$ cat config.mk
export PLATFORM = asap7
export DESIGN_NAME = uart_tx_flat
export DESIGN_NICKNAME = d
export VERILOG_FILES = /design/src/rtl/uart_pkg.sv /design/src/rtl/uart_tx_if.sv /design/src/rtl/uart_tx.sv /design/src/flat_wrapper.sv
export SDC_FILE = /design/constraint.sdc
export NUM_CORES = 1
export LEC_CHECK = 0
export BUFFER_PORTS_ARGS = -buffer_cell BUFx2_ASAP7_75t_R
export CELL_PAD_IN_SITES_DETAIL_PLACEMENT = 1
export CELL_PAD_IN_SITES_GLOBAL_PLACEMENT = 2
export CORE_MARGIN = 1
export CORE_UTILIZATION = 35
export CORNER = BC
export DETAILED_ROUTE_END_ITERATION = 12
export PLACE_DENSITY = 0.76
export SLEW_MARGIN = 40
export SYNTH_ARGS = -nofsm -noshare
export SYNTH_HDL_FRONTEND = slang
export SYNTH_SLANG_ARGS = --single-unit
$ cat constraint.sdc
# times in ps, capacitances in fF
create_clock -name i_clk -period 190 [get_ports i_clk]
set_input_delay 38 -clock i_clk [delete_from_list [all_inputs] [get_ports i_clk]]
set_output_delay 38 -clock i_clk [all_outputs]
set_load 1 [all_outputs]
$ cat src/rtl/uart_pkg.sv
// Shared UART definitions: frame state encoding, default oversample ratio and
// frame helpers used by both the transmitter and the receiver.
package uart_pkg;

  typedef enum logic [2:0] {
    IDLE,
    START,
    DATA,
    PARITY,
    STOP1,
    STOP2
  } uart_state_t;

  localparam int OVERSAMPLE_DEFAULT = 8;

  function automatic logic [3:0] data_bits(input logic [1:0] length);
    return 4'd6 + 4'(length);
  endfunction

  // Parity over the configured data bits only; odd=1 inverts for odd parity.
  function automatic logic parity_bit(input logic [8:0] data, input logic [1:0] length,
                                      input logic odd);
    logic p;
    p = odd;
    for (int i = 0; i < 9; i++) begin
      if (i < int'(data_bits(length))) p = p ^ data[i];
    end
    return p;
  endfunction

endpackage

$ cat src/rtl/uart_tx_if.sv
// Bus-side signal bundle of the UART transmitter: tick, frame config,
// holding-register write port and line/status outputs.
interface uart_tx_if;
  logic       i_ce;
  logic       i_rst_err;
  logic [1:0] i_length;
  logic       i_stop2;
  logic       i_parity;
  logic       i_odd;
  logic [8:0] i_data;
  logic       i_we;
  logic       o_tx;
  logic       o_full;
  logic       o_busy;
  logic       o_write_err;

  modport master (
    output i_ce, i_rst_err, i_length, i_stop2, i_parity, i_odd, i_data, i_we,
    input  o_tx, o_full, o_busy, o_write_err
  );

  modport slave (
    input  i_ce, i_rst_err, i_length, i_stop2, i_parity, i_odd, i_data, i_we,
    output o_tx, o_full, o_busy, o_write_err
  );
endinterface

$ cat src/rtl/uart_tx.sv
// UART transmitter with a one-entry holding register; serialises 6..9-bit
// words with optional parity and one or two stop bits, timed by i_ce ticks.
module uart_tx
  import uart_pkg::*;
#(
  parameter int OVERSAMPLE = OVERSAMPLE_DEFAULT
) (
  input logic      i_clk,
  input logic      i_rst,
  uart_tx_if.slave bus
);

  localparam int CNT_W = (OVERSAMPLE > 1) ? $clog2(OVERSAMPLE) : 1;
  localparam logic [CNT_W-1:0] CNT_LAST = CNT_W'(OVERSAMPLE - 1);

  uart_state_t      state_reg, state_next;
  logic [CNT_W-1:0] cnt_reg, cnt_next;
  logic [3:0]       idx_reg, idx_next;
  logic [8:0]       shift_reg, shift_next;
  logic [8:0]       hr_reg, hr_next;
  logic             full_reg, full_next;
  logic             err_reg, err_next;
  logic             tx_reg, tx_next;
  logic [1:0]       len_reg, len_next;
  logic             stop2_reg, stop2_next;
  logic             par_en_reg, par_en_next;
  logic             par_reg, par_next;
  logic             wrap;
  logic             frame_end;
  logic             start_frame;
  logic             hr_free;

  always_ff @(posedge i_clk) begin
    if (i_rst) begin
      state_reg  <= IDLE;
      cnt_reg    <= '0;
      idx_reg    <= '0;
      shift_reg  <= '0;
      hr_reg     <= '0;
      full_reg   <= 1'b0;
      err_reg    <= 1'b0;
      tx_reg     <= 1'b1;
      len_reg    <= '0;
      stop2_reg  <= 1'b0;
      par_en_reg <= 1'b0;
      par_reg    <= 1'b0;
    end else begin
      state_reg  <= state_next;
      cnt_reg    <= cnt_next;
      idx_reg    <= idx_next;
      shift_reg  <= shift_next;
      hr_reg     <= hr_next;
      full_reg   <= full_next;
      err_reg    <= err_next;
      tx_reg     <= tx_next;
      len_reg    <= len_next;
      stop2_reg  <= stop2_next;
      par_en_reg <= par_en_next;
      par_reg    <= par_next;
    end
  end

  always_comb begin
    state_next  = state_reg;
    cnt_next    = cnt_reg;
    idx_next    = idx_reg;
    shift_next  = shift_reg;
    hr_next     = hr_reg;
    full_next   = full_reg;
    err_next    = err_reg;
    tx_next     = tx_reg;
    len_next    = len_reg;
    stop2_next  = stop2_reg;
    par_en_next = par_en_reg;
    par_next    = par_reg;

    wrap        = bus.i_ce && (cnt_reg == CNT_LAST);
    frame_end   = wrap && (((state_reg == STOP1) && !stop2_reg) || (state_reg == STOP2));
    start_frame = bus.i_ce && full_reg && ((state_reg == IDLE) || frame_end);
    hr_free     = !full_reg || start_frame;

    if (bus.i_ce && (state_reg != IDLE)) cnt_next = wrap ? '0 : cnt_reg + 1'b1;

    // tx_next always carries the line level of the state being entered
    case (state_reg)
      START: begin
        if (wrap) begin
          state_next = DATA;
          idx_next   = '0;
          tx_next    = shift_reg[0];
          shift_next = shift_reg >> 1;
        end
      end
      DATA: begin
        if (wrap) begin
          if (idx_reg == data_bits(len_reg) - 4'd1) begin
            state_next = par_en_reg ? PARITY : STOP1;
            tx_next    = par_en_reg ? par_reg : 1'b1;
          end else begin
            idx_next   = idx_reg + 4'd1;
            tx_next    = shift_reg[0];
            shift_next = shift_reg >> 1;
          end
        end
      end
      PARITY: begin
        if (wrap) begin
          state_next = STOP1;
          tx_next    = 1'b1;
        end
      end
      STOP1: begin
        if (wrap && stop2_reg) begin
          state_next = STOP2;
          tx_next    = 1'b1;
        end
      end
      default: ;
    endcase

    if (frame_end) begin
      state_next = IDLE;
      tx_next    = 1'b1;
    end

    // Frame start (from IDLE or straight after the last stop bit) wins
    if (start_frame) begin
      state_next  = START;
      tx_next     = 1'b0;
      cnt_next    = '0;
      shift_next  = hr_reg;
      len_next    = bus.i_length;
      stop2_next  = bus.i_stop2;
      par_en_next = bus.i_parity;
      par_next    = parity_bit(hr_reg, bus.i_length, bus.i_odd);
    end

    if (bus.i_we) begin
      if (hr_free) begin
        hr_next   = bus.i_data;
        full_next = 1'b1;
      end
    end else if (start_frame) begin
      full_next = 1'b0;
    end

    if (bus.i_we && !hr_free) err_next = 1'b1;
    else if (bus.i_rst_err) err_next = 1'b0;
  end

  assign bus.o_tx        = tx_reg;
  assign bus.o_full      = full_reg;
  assign bus.o_busy      = (state_reg != IDLE);
  assign bus.o_write_err = err_reg;

endmodule

$ cat src/flat_wrapper.sv
// flat-port wrapper written by rule: the top's interface ports become plain ports
module uart_tx_flat import uart_pkg::*;
#(
  parameter int OVERSAMPLE = OVERSAMPLE_DEFAULT
)
  (i_clk, i_rst, bus_i_ce, bus_i_rst_err, bus_i_length, bus_i_stop2, bus_i_parity, bus_i_odd, bus_i_data, bus_i_we, bus_o_tx, bus_o_full, bus_o_busy, bus_o_write_err);
  uart_tx_if bus_i ();
  input logic i_clk;
  input logic i_rst;
  input wire logic [$bits(bus_i.i_ce)-1:0] bus_i_ce;
  input wire logic [$bits(bus_i.i_rst_err)-1:0] bus_i_rst_err;
  input wire logic [$bits(bus_i.i_length)-1:0] bus_i_length;
  input wire logic [$bits(bus_i.i_stop2)-1:0] bus_i_stop2;
  input wire logic [$bits(bus_i.i_parity)-1:0] bus_i_parity;
  input wire logic [$bits(bus_i.i_odd)-1:0] bus_i_odd;
  input wire logic [$bits(bus_i.i_data)-1:0] bus_i_data;
  input wire logic [$bits(bus_i.i_we)-1:0] bus_i_we;
  output wire logic [$bits(bus_i.o_tx)-1:0] bus_o_tx;
  output wire logic [$bits(bus_i.o_full)-1:0] bus_o_full;
  output wire logic [$bits(bus_i.o_busy)-1:0] bus_o_busy;
  output wire logic [$bits(bus_i.o_write_err)-1:0] bus_o_write_err;
  assign bus_i.i_ce = bus_i_ce;
  assign bus_i.i_rst_err = bus_i_rst_err;
  assign bus_i.i_length = bus_i_length;
  assign bus_i.i_stop2 = bus_i_stop2;
  assign bus_i.i_parity = bus_i_parity;
  assign bus_i.i_odd = bus_i_odd;
  assign bus_i.i_data = bus_i_data;
  assign bus_i.i_we = bus_i_we;
  assign bus_o_tx = bus_i.o_tx;
  assign bus_o_full = bus_i.o_full;
  assign bus_o_busy = bus_i.o_busy;
  assign bus_o_write_err = bus_i.o_write_err;
  uart_tx #(.OVERSAMPLE(OVERSAMPLE)) u_core (.i_clk(i_clk), .i_rst(i_rst), .bus(bus_i));
endmodule
Word-level counts from Yosys, hierarchy flattened

Cells that the tools add are included.

Bitwise gates (word level): 9
Reductions and logical operators: 31
$lt $le $gt $ge: 9
Add/sub/neg operators: 5
Eq/ne operators: 22
Muxes and demuxes: 50

Operator list:

| operator              | count |
|---|---|
| $mux W9               | 4 |
| $mux W1               | 32 |
| $mux W3               | 7 |
| $pmux W9 S2           | 1 |
| $lt A3 B4 Y1 const A  | 4 |
| $ne A4 B1 Y1 const B  | 4 |
| $mux W4               | 3 |
| $pmux W3 S4           | 1 |
| $reduce_and A6 Y1     | 2 |
| $ne A2 B1 Y1 const B  | 5 |
| $eq A3 B3 Y1 const B  | 3 |
| $xor A1 B1 Y1         | 9 |
| $add A3 B2 Y4 const A | 2 |
| $logic_and A1 B1 Y1   | 8 |
| $lt A1 B4 Y1 const A  | 2 |
| $lt A2 B4 Y1 const A  | 2 |
| $pmux W4 S2           | 1 |
| $reduce_and A4 Y1     | 2 |
| $eq A3 B2 Y1 const B  | 2 |
| $ne A3 B1 Y1 const B  | 2 |
| $reduce_bool A2 Y1    | 3 |
| $reduce_bool A3 Y1    | 2 |
| $reduce_bool A6 Y1    | 1 |
| $reduce_and A5 Y1     | 1 |
| other kinds (17)      | 23 |

Word-level logic and storage cells: 139
Output and inout bits: 4
Bits of input ports: 19
Bits in registers: 36

Depth between registers and ports, before layout

Gate-level depths: netlist (run 1).

Depth in word-level cells: 30
Depth in mapped cells: 9
Depth with buffers taken out: 6

Least setup slack after synthesis (run 1)

No wires, ideal clock.

Kind: register to register
From: register u_core.cnt_reg[0]
To: register u_core.hr_reg[4]
Data arrival time: 201.6 ps
Stages on the path, launching flop included: 9
Setup time: 15.2 ps
Slack: -26.8 ps
Path through: DFFHQNx1 NOR2x1 AND3x2 AO32x1 BUFx6f OAI21x1 BUFx6f NAND2x1 OA211x2

Word-level cells in the longest chain between the ends: 7

Ends and longest elaborated chain:

| element                     | line          | source |
|---|---|---|
| from (decl)                 | uart_tx.sv:17 | `logic [CNT_W-1:0] cnt_reg, cnt_next;` |
| from (signal assigned)      | uart_tx.sv:49 | `cnt_reg <= cnt_next;` |
| $eq A3 B3 Y1                | uart_tx.sv:77 | `wrap = bus.i_ce && (cnt_reg == CNT_LAST);` |
| $logic_and A1 B1 Y1         | uart_tx.sv:77 |  |
| $logic_and A1 B1 Y1         | uart_tx.sv:78 | `frame_end = wrap && (((state_reg == STOP1) && !stop2_reg) \|\| (state_reg == STOP2));` |
| $logic_or A1 B1 Y1          | uart_tx.sv:79 | `start_frame = bus.i_ce && full_reg && ((state_reg == IDLE) \|\| frame_end);` |
| $logic_and A1 B1 Y1         | uart_tx.sv:79 |  |
| $logic_or A1 B1 Y1          | uart_tx.sv:80 | `hr_free = !full_reg \|\| start_frame;` |
| $reduce_and A2 Y1 (no line) | --            |  |
| to (signal assigned)        | uart_tx.sv:52 | `hr_reg <= hr_next;` |
| to (decl)                   | uart_tx.sv:20 | `logic [8:0] hr_reg, hr_next;` |

Every way passes these cells.
A chain may end at the register's enable or synchronous reset.

Worst setup path in the final report (run 1)

From: register u_core.cnt_reg[0]
To: register u_core.shift_reg[7]

Word-level cells in the longest chain between the ends: 7
Elaborated cells on any way between the ends: 11
Those cells by class: eq/ne: 4; mux: 1; reduce/logical: 6

Ends and longest elaborated chain:

| element                                        | line          | source |
|---|---|---|
| $eq A3 B3 Y1 (*)                               | uart_tx.sv:77 |  |
| $logic_and A1 B1 Y1 (*)                        | uart_tx.sv:77 |  |
| $logic_and A1 B1 Y1                            | uart_tx.sv:78 |  |
| $logic_or A1 B1 Y1                             | uart_tx.sv:79 |  |
| $logic_and A1 B1 Y1                            | uart_tx.sv:79 |  |
| $ne A3 B1 Y1 (no line) (tied with other cells) | --            |  |
| $reduce_and A4 Y1 (no line)                    | --            |  |
| to (signal assigned)                           | uart_tx.sv:51 | `shift_reg <= shift_next;` |
| to (decl)                                      | uart_tx.sv:19 | `logic [8:0] shift_reg, shift_next;` |

Every way passes the cells marked *; elsewhere a longest branch is shown, timed or not.

==> results of run 1 <==
cells in the mapped netlist:
library cell,instances,share of area
AND3x2_ASAP7_75t_R,3,0.0097
OR2x2_ASAP7_75t_R,1,0.0028
XNOR2x2_ASAP7_75t_R,6,0.031
BUFx6f_ASAP7_75t_R,3,0.014
DFFHQNx1_ASAP7_75t_R,36,0.33
BUFx3_ASAP7_75t_R,5,0.014
AND3x1_ASAP7_75t_R,7,0.019
AOI21x1_ASAP7_75t_R,3,0.011
AO21x1_ASAP7_75t_R,15,0.042
INVx1_ASAP7_75t_R,25,0.035
AO221x1_ASAP7_75t_R,2,0.0093
AO32x1_ASAP7_75t_R,3,0.011
OAI21x1_ASAP7_75t_R,6,0.022
AND5x1_ASAP7_75t_R,2,0.0074
OA211x2_ASAP7_75t_R,17,0.063
AND4x1_ASAP7_75t_R,7,0.023
OR5x1_ASAP7_75t_R,1,0.0037
AND2x2_ASAP7_75t_R,12,0.033
OR4x1_ASAP7_75t_R,19,0.062
NAND2x2_ASAP7_75t_R,1,0.0046
NAND2x1_ASAP7_75t_R,18,0.050
XOR2x2_ASAP7_75t_R,2,0.010
NOR2x1_ASAP7_75t_R,6,0.017
NAND3x1_ASAP7_75t_R,10,0.051
INVx3_ASAP7_75t_R,1,0.0023
AND2x4_ASAP7_75t_R,2,0.0093
OR3x1_ASAP7_75t_R,17,0.047
AOI211x1_ASAP7_75t_R,2,0.011
BUFx2_ASAP7_75t_R,8,0.019
AO211x2_ASAP7_75t_R,1,0.0074
AO22x1_ASAP7_75t_R,1,0.0042
OA21x2_ASAP7_75t_R,6,0.019
through the flow:
step	TNS, ps	std cells
global placement	-165	366
global route	-315	385
finish	-183	385
CTS	-131	380
detailed placement	-163	366
floorplan	-434	248
layout by cell type, fill, tap and decap left out, drive strengths merged:
cell type / n
AO221: 2
NAND3: 10
OA211: 17
OAI21: 6
INV: 26
NOR2: 6
AOI211: 2
AND2: 16
DFFHQN: 36
AND5: 2
AO211: 1
NAND2: 19
OR4: 19
OR5: 1
OR2: 1
XOR2: 2
AO21: 15
AO22: 1
AND3: 10
AOI21: 3
XNOR2: 6
OR3: 17
OA21: 6
AO32: 3
BUF: 83
AND4: 7
layer usage:
| metal | global-route usage | up-vias |
|---|---|---|
| M5 | 0.0143 | 0 |
| M1 | - | 1025 |
| M7 | 0 | - |
| M3 | 0.130 | 60 |
| M2 | 0.127 | 1377 |
| M6 | 0 | 0 |
| M4 | 0.0219 | 12 |
area by class of cell:
class,instances,area [um2]
clock buffers,7,0.671
fillers,584,46.1
repair buffers,76,6.81
flip-flops and latches,36,10.6
multi-input cells,172,18.9
inverters,26,1.21
well taps,68,1.98
timing repair:
| item | in CTS | in global routing |
|---|---|---|
| hold endpoints to repair | 0 | 0 |
| pin swaps | 4 | 22 |
| setup buffers | 7 | 2 |
| setup endpoints to repair | 26 | 35 |
| gates cloned | 0 | 3 |
| gates resized for setup | 9 | 10 |
power by group through the flow:
stage	registers, uW	clock network, uW	logic, uW
floorplan	324	0	98.7
global placement	325	0	126
detailed placement	326	0	126
CTS	314	172	135
global route	316	180	145
finish	314	170	139
kinds of logic after synthesis:
kind of cell,Yosys count,synth area share
compound gates,56,0.201
flops,36,0.334
buf+inv,42,0.0836
xor+xnor,8,0.0409
simple gates,106,0.340
worst max-delay path by stage:
| stage | cells after the start | endpoint | slack (ps) | startpoint |
|---|---|---|---|---|
| global placement | 7 | u_core.shift_reg[7] | -14 | u_core.len_reg[1] |
| floorplan | 8 | u_core.hr_reg[4] | -27 | u_core.cnt_reg[0] |
| global route | 8 | u_core.shift_reg[7] | -16 | u_core.cnt_reg[0] |
| finish | 8 | u_core.shift_reg[7] | -11 | u_core.cnt_reg[0] |
| CTS | 7 | u_core.shift_reg[5] | -13 | u_core.len_reg[1] |
| detailed placement | 7 | u_core.shift_reg[5] | -13 | u_core.len_reg[1] |
==> reports/metrics.cfg, run 1 <==
[run_status]
run_status=finished with violations
violations_in_the_final_reports=negative setup slack

[critical_path]
cp_top_family=simple AND/OR/NAND/NOR gates
worst_r2r_endpoint=u_core.shift_reg[7]
timing.critical_path.from_type=flop
crit_path_end_kind=flop
critical_path_class=flop to flop
timing.critical_path.buf_inv=2
timing.critical_path.slowest_stage_cell=DFFHQNx1_ASAP7_75t_R
setup.reg_to_reg.worst_slack_ps=-11
cpPeakStageDelay_ps=43
reg2regPathDepth=8
timing.rr.start=u_core.cnt_reg[0]
critPathArrivalTime_ps=229
crit_chain=NOR2x1 -> AND3x4 -> AO32x1 -> BUFx6f -> NAND2x2 -> BUFx6f -> OR3x1 -> NAND3x1
crit_top_cell=BUFx6f_ASAP7_75t_R
worstPathMaxFanout=8
worst-endpoint-required_ps=218

[grt]
globalRoute.totalOverflow=0
grt_first_pass_wirelength_um=1050
grt_max_degree=23
grtUsageTotal=0.0608
first_global_vias=2374

[logic_synthesis]
post_synth_instance_area_um2=31.4
syn-num-nets=267
post_synth_num_cell_types=32
postSynthRegisterBits=36
sequential_area_share_after_synthesis=0.334
syn_inst=248
synth-warning-count=1
postSynthAreaPerCell_um2=0.127

[placement]
dp_slack_ps=-12.5
place_hpwl_um=501
gp_congestion=0.523
placedInstanceArea_um2=37.6
port-buffer-count=22

[timing]
timing_worst_slew_pin_value_ps=71.2
final-hold-violation-count=0
clock.fmax_ghz=4.98
skew_ps=3.51
rsz_0062_raised_after_global_routing=yes
final.min_clock_period_ps=201
finalCritPeriodShare=1.06
worst_slack_on_hold_paths_ps=15.9
timing_max_transition_violations_final=0
max_slew_margin=0.778
final.setup.worst_slack_ps=-11.0
finalSetupViolCount=26

[pwr]
totalPowerFinal_uw=623
cellInternalPower_uw=457
sequentialPowerShare=0.504
worst_ir_drop_vdd_mv=3.10
sw_power_uw=166
leakage_uw=0.0292
power-per-cell-area_nw_per_um2=15500
p_sw_frac=0.267
share_clk_of_total_power=0.272
p_comb_frac=0.223

[route]
dr.first_iter.drc_count=23
wl_m2_um=264
m3_length_um=360
avgViaCountPerCell=6.43
routed-via-count=2474
route.top_layer_used=M5
drcViolationCount=0
detail_route.wl_per_cell_um=1.75
drt_wl_total_um=674
detailedRoute.firstPassIterationCount=2
routed-wl-m4_um=37
antenna_violating_nets_post_route=0

[final_layout]
layout_cell_share_with_drive_strength_beyond_1=0.454
area_growth_syn_to_layout_pct=27.8
post-route-util=0.465
num_antenna_cells=0
final_cell_area_um2=40.1
layout.nets=336

[floorplanning]
io_pins=23
std_cell_rows=34
core_area_um2=86.3
dieHeight_um=11.5
die_width_um=11.5
floorplan.die_area_um2=132
floorplan.initialDensity=0.364

[worst_hold_path]
hold_path_startpoint=bus_i_we
min_to=u_core.bus.o_full
hold-path-cell-count=2
worst_hold_path_type=input port to flop

[cts]
clock-sinks=36
insertion_delay_ps=38
clk_transition_reported_paths_ps=24
clock_tree_from_tritoncts=done
holdBufCountCts=0
cts_inserted_buffers=5
cts_root_buf=BUFx2_ASAP7_75t_R
cts_max_level=2
cts_buffer_depth=2

[run]
cap_viol_max_count=0

Power figures use the tool's default switching activity.
==> run 2, diff against run 1 <==
==> constraint.sdc (replaced) <==
# times in ps, capacitances in fF
create_clock -name i_clk -period 190 [get_ports i_clk]
set_input_delay 19 -clock i_clk [delete_from_list [all_inputs] [get_ports i_clk]]
set_output_delay 19 -clock i_clk [all_outputs]
set_load 1 [all_outputs]
==> run 2 against run 1 <==
  * The run still ends with negative setup slack unresolved
  * Final area rose by 2.5%
  * Register-to-register slack is essentially flat
  * Setup slack better by 0.62 ps
  * First-iteration DRC count up 8.7%
  * Combinational power about the same
  * Critical path depth down 1
  * Sequential cell count is the same
  * Utilization grew 1.2 points
  * Largest cell class unchanged
==> reports/metrics.cfg, run 2 (same netlist as run 1, synthesis figures left out) <==
[timing]
timing_max_transition_violations_final=0  ; unchanged
timing_worst_slew_pin_value_ps=95.6  ; +24.4 ps
skew_ps=3.07  ; -0.440 ps
final.min_clock_period_ps=200  ; -0.622 ps
rsz_0062_raised_after_global_routing=yes
clock.fmax_ghz=4.99  ; +0.31%
final-hold-violation-count=0  ; unchanged
finalSetupViolCount=25  ; -3.8%
final.setup.tns_ps=-134  ; +48.5 ps
final.setup.worst_slack_ps=-10.4  ; +0.622 ps
max_slew_margin=0.701  ; -0.0762
finalCritPeriodShare=1.05  ; -0.00327

[final_layout]
fill_cells=598  ; +2.4%
area_growth_syn_to_layout_pct=31.1
mostFrequentLayoutCell=BUFx3_ASAP7_75t_R
post-route-util=0.477  ; +0.0118
layout.nets=350  ; +4.2%
layout_cell_share_with_drive_strength_beyond_1=0.482  ; +0.0277
final_cell_mix=BUFx3_ASAP7_75t_R (49), BUFx2_ASAP7_75t_R (40), DFFHQNx1_ASAP7_75t_R (32)
num_antenna_cells=0  ; unchanged

[cts]
cts_root_buf=BUFx2_ASAP7_75t_R
cts_max_level=2  ; unchanged
clock_tree_from_tritoncts=done
cts_inserted_buffers=5  ; unchanged
clk_transition_reported_paths_ps=24  ; about the same
insertion_delay_ps=39  ; about the same
clock-sinks=36  ; unchanged
cts_buffer_depth=2  ; unchanged

[grt]
grtUsageTotal=0.0614  ; +0.000561
grt_first_pass_wirelength_um=1080  ; +2.6%
first_global_vias=2444  ; +2.9%
grt_max_degree=33  ; +43%
globalRoute.totalOverflow=0  ; unchanged

[route]
drt_wl_total_um=667  ; -1.0%
m3_length_um=350  ; -2.8%
avgViaCountPerCell=6.22  ; -3.3%
detail_route.wl_per_cell_um=1.67  ; -4.7%
wl_m2_um=271  ; +2.7%
routed-via-count=2486  ; +0.49%
detailedRoute.firstPassIterationCount=5  ; +3
antenna_violating_nets_post_route=0  ; unchanged
drcViolationCount=0  ; unchanged
dr.first_iter.drc_count=25  ; +8.7%
routed-wl-m4_um=31  ; -16%

[critical_path]
crit_chain=XNOR2x2 -> AND3x1 -> OAI21x1 -> AO21x2 -> BUFx6f -> OR4x1 -> NAND3x1
critical_path.startpoint=u_core.idx_reg[1]
critical_path_class=flop to flop
cpPeakStageDelay_ps=48  ; +4 ps
timing.rr.start=u_core.idx_reg[1]
setup.reg_to_reg.worst_slack_ps=-10  ; about the same
crit_path_end=u_core.shift_reg[0]
reg2regPathDepth=7  ; -1
worst_r2r_endpoint=u_core.shift_reg[0]
worstPathMaxFanout=5  ; -3
worst-endpoint-required_ps=218  ; about the same
critPathArrivalTime_ps=229  ; about the same
timing.critical_path.from_type=flop
crit_path_end_kind=flop
timing.critical_path.slowest_stage_cell=DFFHQNx1_ASAP7_75t_R

[placement]
port-buffer-count=22  ; unchanged
dp_slack_ps=-13.1  ; -0.591 ps
place_hpwl_um=474  ; -5.5%
gp_congestion=0.544  ; +4.1%

[pwr]
p_comb_frac=0.221  ; -0.002
share_clk_of_total_power=0.283  ; +0.011
p_sw_frac=0.273  ; +0.00619
sw_power_uw=173  ; +4.3%
sequentialPowerShare=0.496  ; -0.008
worst_ir_drop_vdd_mv=4.08  ; +32%
power-per-cell-area_nw_per_um2=15400  ; -0.59%
leakage_uw=0.0298  ; +2.2%
cellInternalPower_uw=462  ; +1.1%

[run_status]
run_status=finished with violations
violations_in_the_final_reports=negative setup slack

[floorplanning]
dieHeight_um=11.5  ; unchanged
floorplan.initialDensity=0.364  ; unchanged
floorplan.die_area_um2=132  ; unchanged
io_pins=23  ; unchanged
std_cell_rows=34  ; unchanged
die_width_um=11.5  ; unchanged
core_area_um2=86.3  ; unchanged

[run]
cap_viol_max_count=0  ; unchanged

[worst_hold_path]
worst_hold_path_type=input port to flop

run 2: repair_timing:
item                       in CTS  in global routing
gates resized for setup         9                  6
setup endpoints to repair      26                 32
pin swaps                      14                 22
hold endpoints to repair       12                  0
cloned                          1                  2
hold buffers                   12                  0
setup buffers                   7                  7
run 2: power by group through the flow:
stage | clock network [uW] | registers, uW | logic [uW]
2_1_floorplan | 0 | 324 | 98.7
3_3_place_gp | 0 | 326 | 124
3_5_place_dp | 0 | 326 | 125
4_1_cts | 183 | 315 | 133
5_1_grt | 192 | 317 | 147
6_report | 180 | 315 | 141
run 2: how the worst min path moves through the flow:
stage | from | endpoint | slack, ps | cells after the start
after detailed placement | bus_i_we | u_core.bus.o_full | 39 | 2
after CTS | bus_i_length[0] | u_core.len_reg[0] | 1 | 2
after floorplan | bus_i_we | u_core.bus.o_full | 25 | 1
final | bus_i_length[0] | u_core.len_reg[0] | 2 | 2
after global placement | bus_i_we | u_core.bus.o_full | 40 | 2
after global routing | bus_i_length[0] | u_core.len_reg[0] | 0.5 | 2
run 2: final cells by class:
cell class | count | area (um2) | share of cell area
Clock inverter | 1 | 0.0729 | 0.00177
Sequential cell | 36 | 10.6 | 0.256
Tap cell | 68 | 1.98 | 0.0482
Timing Repair Buffer | 90 | 7.79 | 0.189
Inverter | 26 | 1.20 | 0.0290
Clock buffer | 7 | 0.671 | 0.0163
Multi-Input combinational cell | 172 | 18.9 | 0.459
run 2: layer usage:
layer | share of wire | vias up | track usage
M5 | 0.021 | 0 | 0.0155
M3 | 0.52 | 62 | 0.134
M4 | 0.046 | 12 | 0.0192
M6 | 0 | 0 | 0
M7 | 0 | - | 0
M2 | 0.41 | 1358 | 0.127
M1 | - | 1054 | -
run 2: per-stage QoR:
| step | hold slack [ps] | instance area [um2] | cells | power (uW) |
|---|---|---|---|---|
| 2_1_floorplan | 24.6 | 31.5 | 248 | 422 |
| 3_3_place_gp | 39.7 | 37.4 | 364 | 450 |
| 3_5_place_dp | 39.2 | 37.4 | 364 | 451 |
| 4_1_cts | 1.05 | 40.1 | 392 | 632 |
| 5_1_grt | 0.536 | 41.2 | 400 | 656 |
| 6_report | 2.19 | 41.2 | 400 | 635 |
run 2: critical path: cells and delay by family (launching register included):
family | cells | cell delay (ps)
compound gates | 2 | 41
xor+xnor | 1 | 24
buf+inv | 1 | 15
flops | 1 | 48
simple gates | 3 | 61
==> run 3, diff against run 2 <==
Settings changed: GPL_ROUTABILITY_DRIVEN set to 0, PLACE_DENSITY 0.76 to not set, PLACE_DENSITY_LB_ADDON set to 0.1.
==> run 3 against run 2 <==
  * Utilization grew 1.6 points
  * Die area unchanged
  * The flow still finishes with violations (negative setup slack)
  * Count of clock-buffer cells in the layout did not move
  * Hold slack better by 1.6 ps
  * First-iteration DRC count is 84% higher
  * Setup slack got worse by 3.1 ps
  * Sequential cell count stayed put
  * Total power up 13%
  * Critical path depth unchanged
  * Routed wire length down 1.5%
  * Clock skew up 0.60 ps
  * Maximum frequency shrank 1.5%
==> reports/metrics.cfg, run 3 (same netlist as run 1, synthesis figures left out) <==
[critical_path]
worst-endpoint-required_ps=219  ; about the same
timing.critical_path.slowest_stage_cell=DFFHQNx1_ASAP7_75t_R
critical_path_class=flop to flop
crit_path_end_kind=flop
cpPeakStageDelay_ps=43  ; -4 ps
setup.reg_to_reg.worst_slack_ps=-13  ; -3 ps
critPathArrivalTime_ps=232  ; +4 ps
timing.critical_path.from_type=flop
crit_chain=NOR2x1 -> AND3x4 -> BUFx3 -> AND4x1 -> AOI21x1 -> OR4x1 -> NAND3x1
worstPathMaxFanout=10  ; +5

[final_layout]
area_growth_syn_to_layout_pct=35.4
layout_cell_share_with_drive_strength_beyond_1=0.499  ; +0.0166
num_antenna_cells=0  ; unchanged
mostFrequentLayoutCell=BUFx3_ASAP7_75t_R
layout.nets=357  ; +2.0%
final_cell_mix=BUFx3_ASAP7_75t_R (51), BUFx2_ASAP7_75t_R (41), DFFHQNx1_ASAP7_75t_R (34)

[grt]
grt_max_degree=32  ; -3.0%
globalRoute.totalOverflow=0  ; unchanged
first_global_vias=2491  ; +1.9%
grtUsageTotal=0.0634  ; +0.00196
grt_first_pass_wirelength_um=1120  ; +3.4%

[timing]
final.setup.worst_slack_ps=-13.5  ; -3.11 ps
final.min_clock_period_ps=203  ; +3.11 ps
finalSetupViolCount=32  ; +28%
clock.fmax_ghz=4.91  ; -1.5%
max_slew_margin=0.806  ; +0.105
timing_worst_slew_pin_value_ps=62.0  ; -33.6 ps
skew_ps=3.67  ; +0.596 ps
finalCritPeriodShare=1.07  ; +0.0164
final-hold-violation-count=0  ; unchanged
rsz_0062_raised_after_global_routing=yes
final.setup.tns_ps=-306  ; -171 ps
timing_max_transition_violations_final=0  ; unchanged

[run_status]
violations_in_the_final_reports=negative setup slack
run_status=finished with violations

[floorplanning]
floorplan.initialDensity=0.364  ; unchanged
core_area_um2=86.3  ; unchanged
die_width_um=11.5  ; unchanged
floorplan.die_area_um2=132  ; unchanged
io_pins=23  ; unchanged
std_cell_rows=34  ; unchanged
dieHeight_um=11.5  ; unchanged

[cts]
cts_root_buf=BUFx2_ASAP7_75t_R
cts_max_level=2  ; unchanged
clk_transition_reported_paths_ps=29  ; +4 ps
insertion_delay_ps=40  ; about the same
cts_buffer_depth=2  ; unchanged
clock_tree_from_tritoncts=done
cts_inserted_buffers=5  ; unchanged
clock-sinks=36  ; unchanged

[route]
antenna_violating_nets_post_route=0  ; unchanged
dr.first_iter.drc_count=46  ; +84%
avgViaCountPerCell=6.05  ; -2.7%
detail_route.wl_per_cell_um=1.61  ; -3.2%
detailedRoute.firstPassIterationCount=3  ; -2
drcViolationCount=0  ; unchanged
drt_wl_total_um=657  ; -1.5%
routed-via-count=2462  ; -0.97%

[pwr]
power-per-cell-area_nw_per_um2=16900  ; +9.5%
share_clk_of_total_power=0.353  ; +0.070
totalPowerFinal_uw=718  ; +13%
cellInternalPower_uw=532  ; +15%
p_comb_frac=0.210  ; -0.011
worst_ir_drop_vdd_mv=3.72  ; -8.7%
sequentialPowerShare=0.437  ; -0.059
p_sw_frac=0.259  ; -0.0138
sw_power_uw=186  ; +7.4%
leakage_uw=0.0316  ; +6.3%

[placement]
place_hpwl_um=478  ; +0.84%
port-buffer-count=22  ; unchanged
dp_slack_ps=-17.2  ; -4.09 ps

[run]
cap_viol_max_count=0  ; unchanged

[worst_hold_path]
worst_hold_path_type=input port to flop

-- run 3: cell types whose count changed in the layout (fill, tap and decap cells not counted), sizes merged --
cell  change
AND2      -2
BUF       +9
-- run 3: power by group through the flow --
stage / Clock, uW / Combinational, uW / Sequential (uW)
final: 254 / 151 / 314
after global routing: 267 / 157 / 315
after CTS: 258 / 147 / 313
after detailed placement: 0 / 131 / 325
after global placement: 0 / 131 / 324
after floorplan: 0 / 98.7 / 324
-- run 3: final timing paths --
check,cells past startpoint,start,end
max,7,u_core.cnt_reg[1],u_core.shift_reg[2]
min,2,bus_i_length[1],u_core.len_reg[1]
max reg2reg,7,u_core.cnt_reg[1],u_core.shift_reg[2]
min reg2reg,2,u_core.shift_reg[8],u_core.shift_reg[7]
-- run 3: timing repair --
| action | 4_1_cts | 5_1_grt |
|---|---|---|
| setup endpoints to repair | 31 | 35 |
| pin swaps | 35 | 13 |
| setup buffers | 12 | 5 |
| endpoints found under the hold margin | 13 | 0 |
| gates resized for setup | 9 | 10 |
| hold buffers | 13 | 0 |
| gates cloned | 2 | 0 |
-- run 3: per-layer routing --
layer | vias up | wire (um) | global-route usage
M4 | 14 | 26 | 0.0180
M6 | 0 | 0 | 0
M1 | 1066 | - | -
M3 | 54 | 341 | 0.135
M7 | - | 0 | 0
M5 | 0 | 15 | 0.0165
M2 | 1328 | 275 | 0.137
-- run 3: critical path: cells and delay by family (launching register included) --
family / cells / cell delay [ps]
buf+inv: 1 / 15
compound gates: 1 / 23
flops: 1 / 43
simple gates: 5 / 109
-- run 3: area by class of cell --
type / instances / area [um2]
fillers: 590 / 43.7
inverters: 26 / 1.18
clock inverters: 1 / 0.0729
flip-flops and latches: 36 / 10.5
clock buffers: 7 / 1.04
well taps: 68 / 1.98
multi-input cells: 170 / 18.9
repair buffers: 99 / 8.84
-- run 3: per-stage QoR --
step / hold WS [ps] / std cells / util / cell area, um2
after floorplan: 24.6 / 248 / - / 31.5
after global placement: 38.9 / 368 / 0.440 / 37.9
after detailed placement: 38.9 / 368 / 0.440 / 37.9
after CTS: 2.25 / 403 / 0.484 / 41.7
after global routing: 1.02 / 407 / 0.493 / 42.5
final: 3.77 / 407 / 0.493 / 42.5
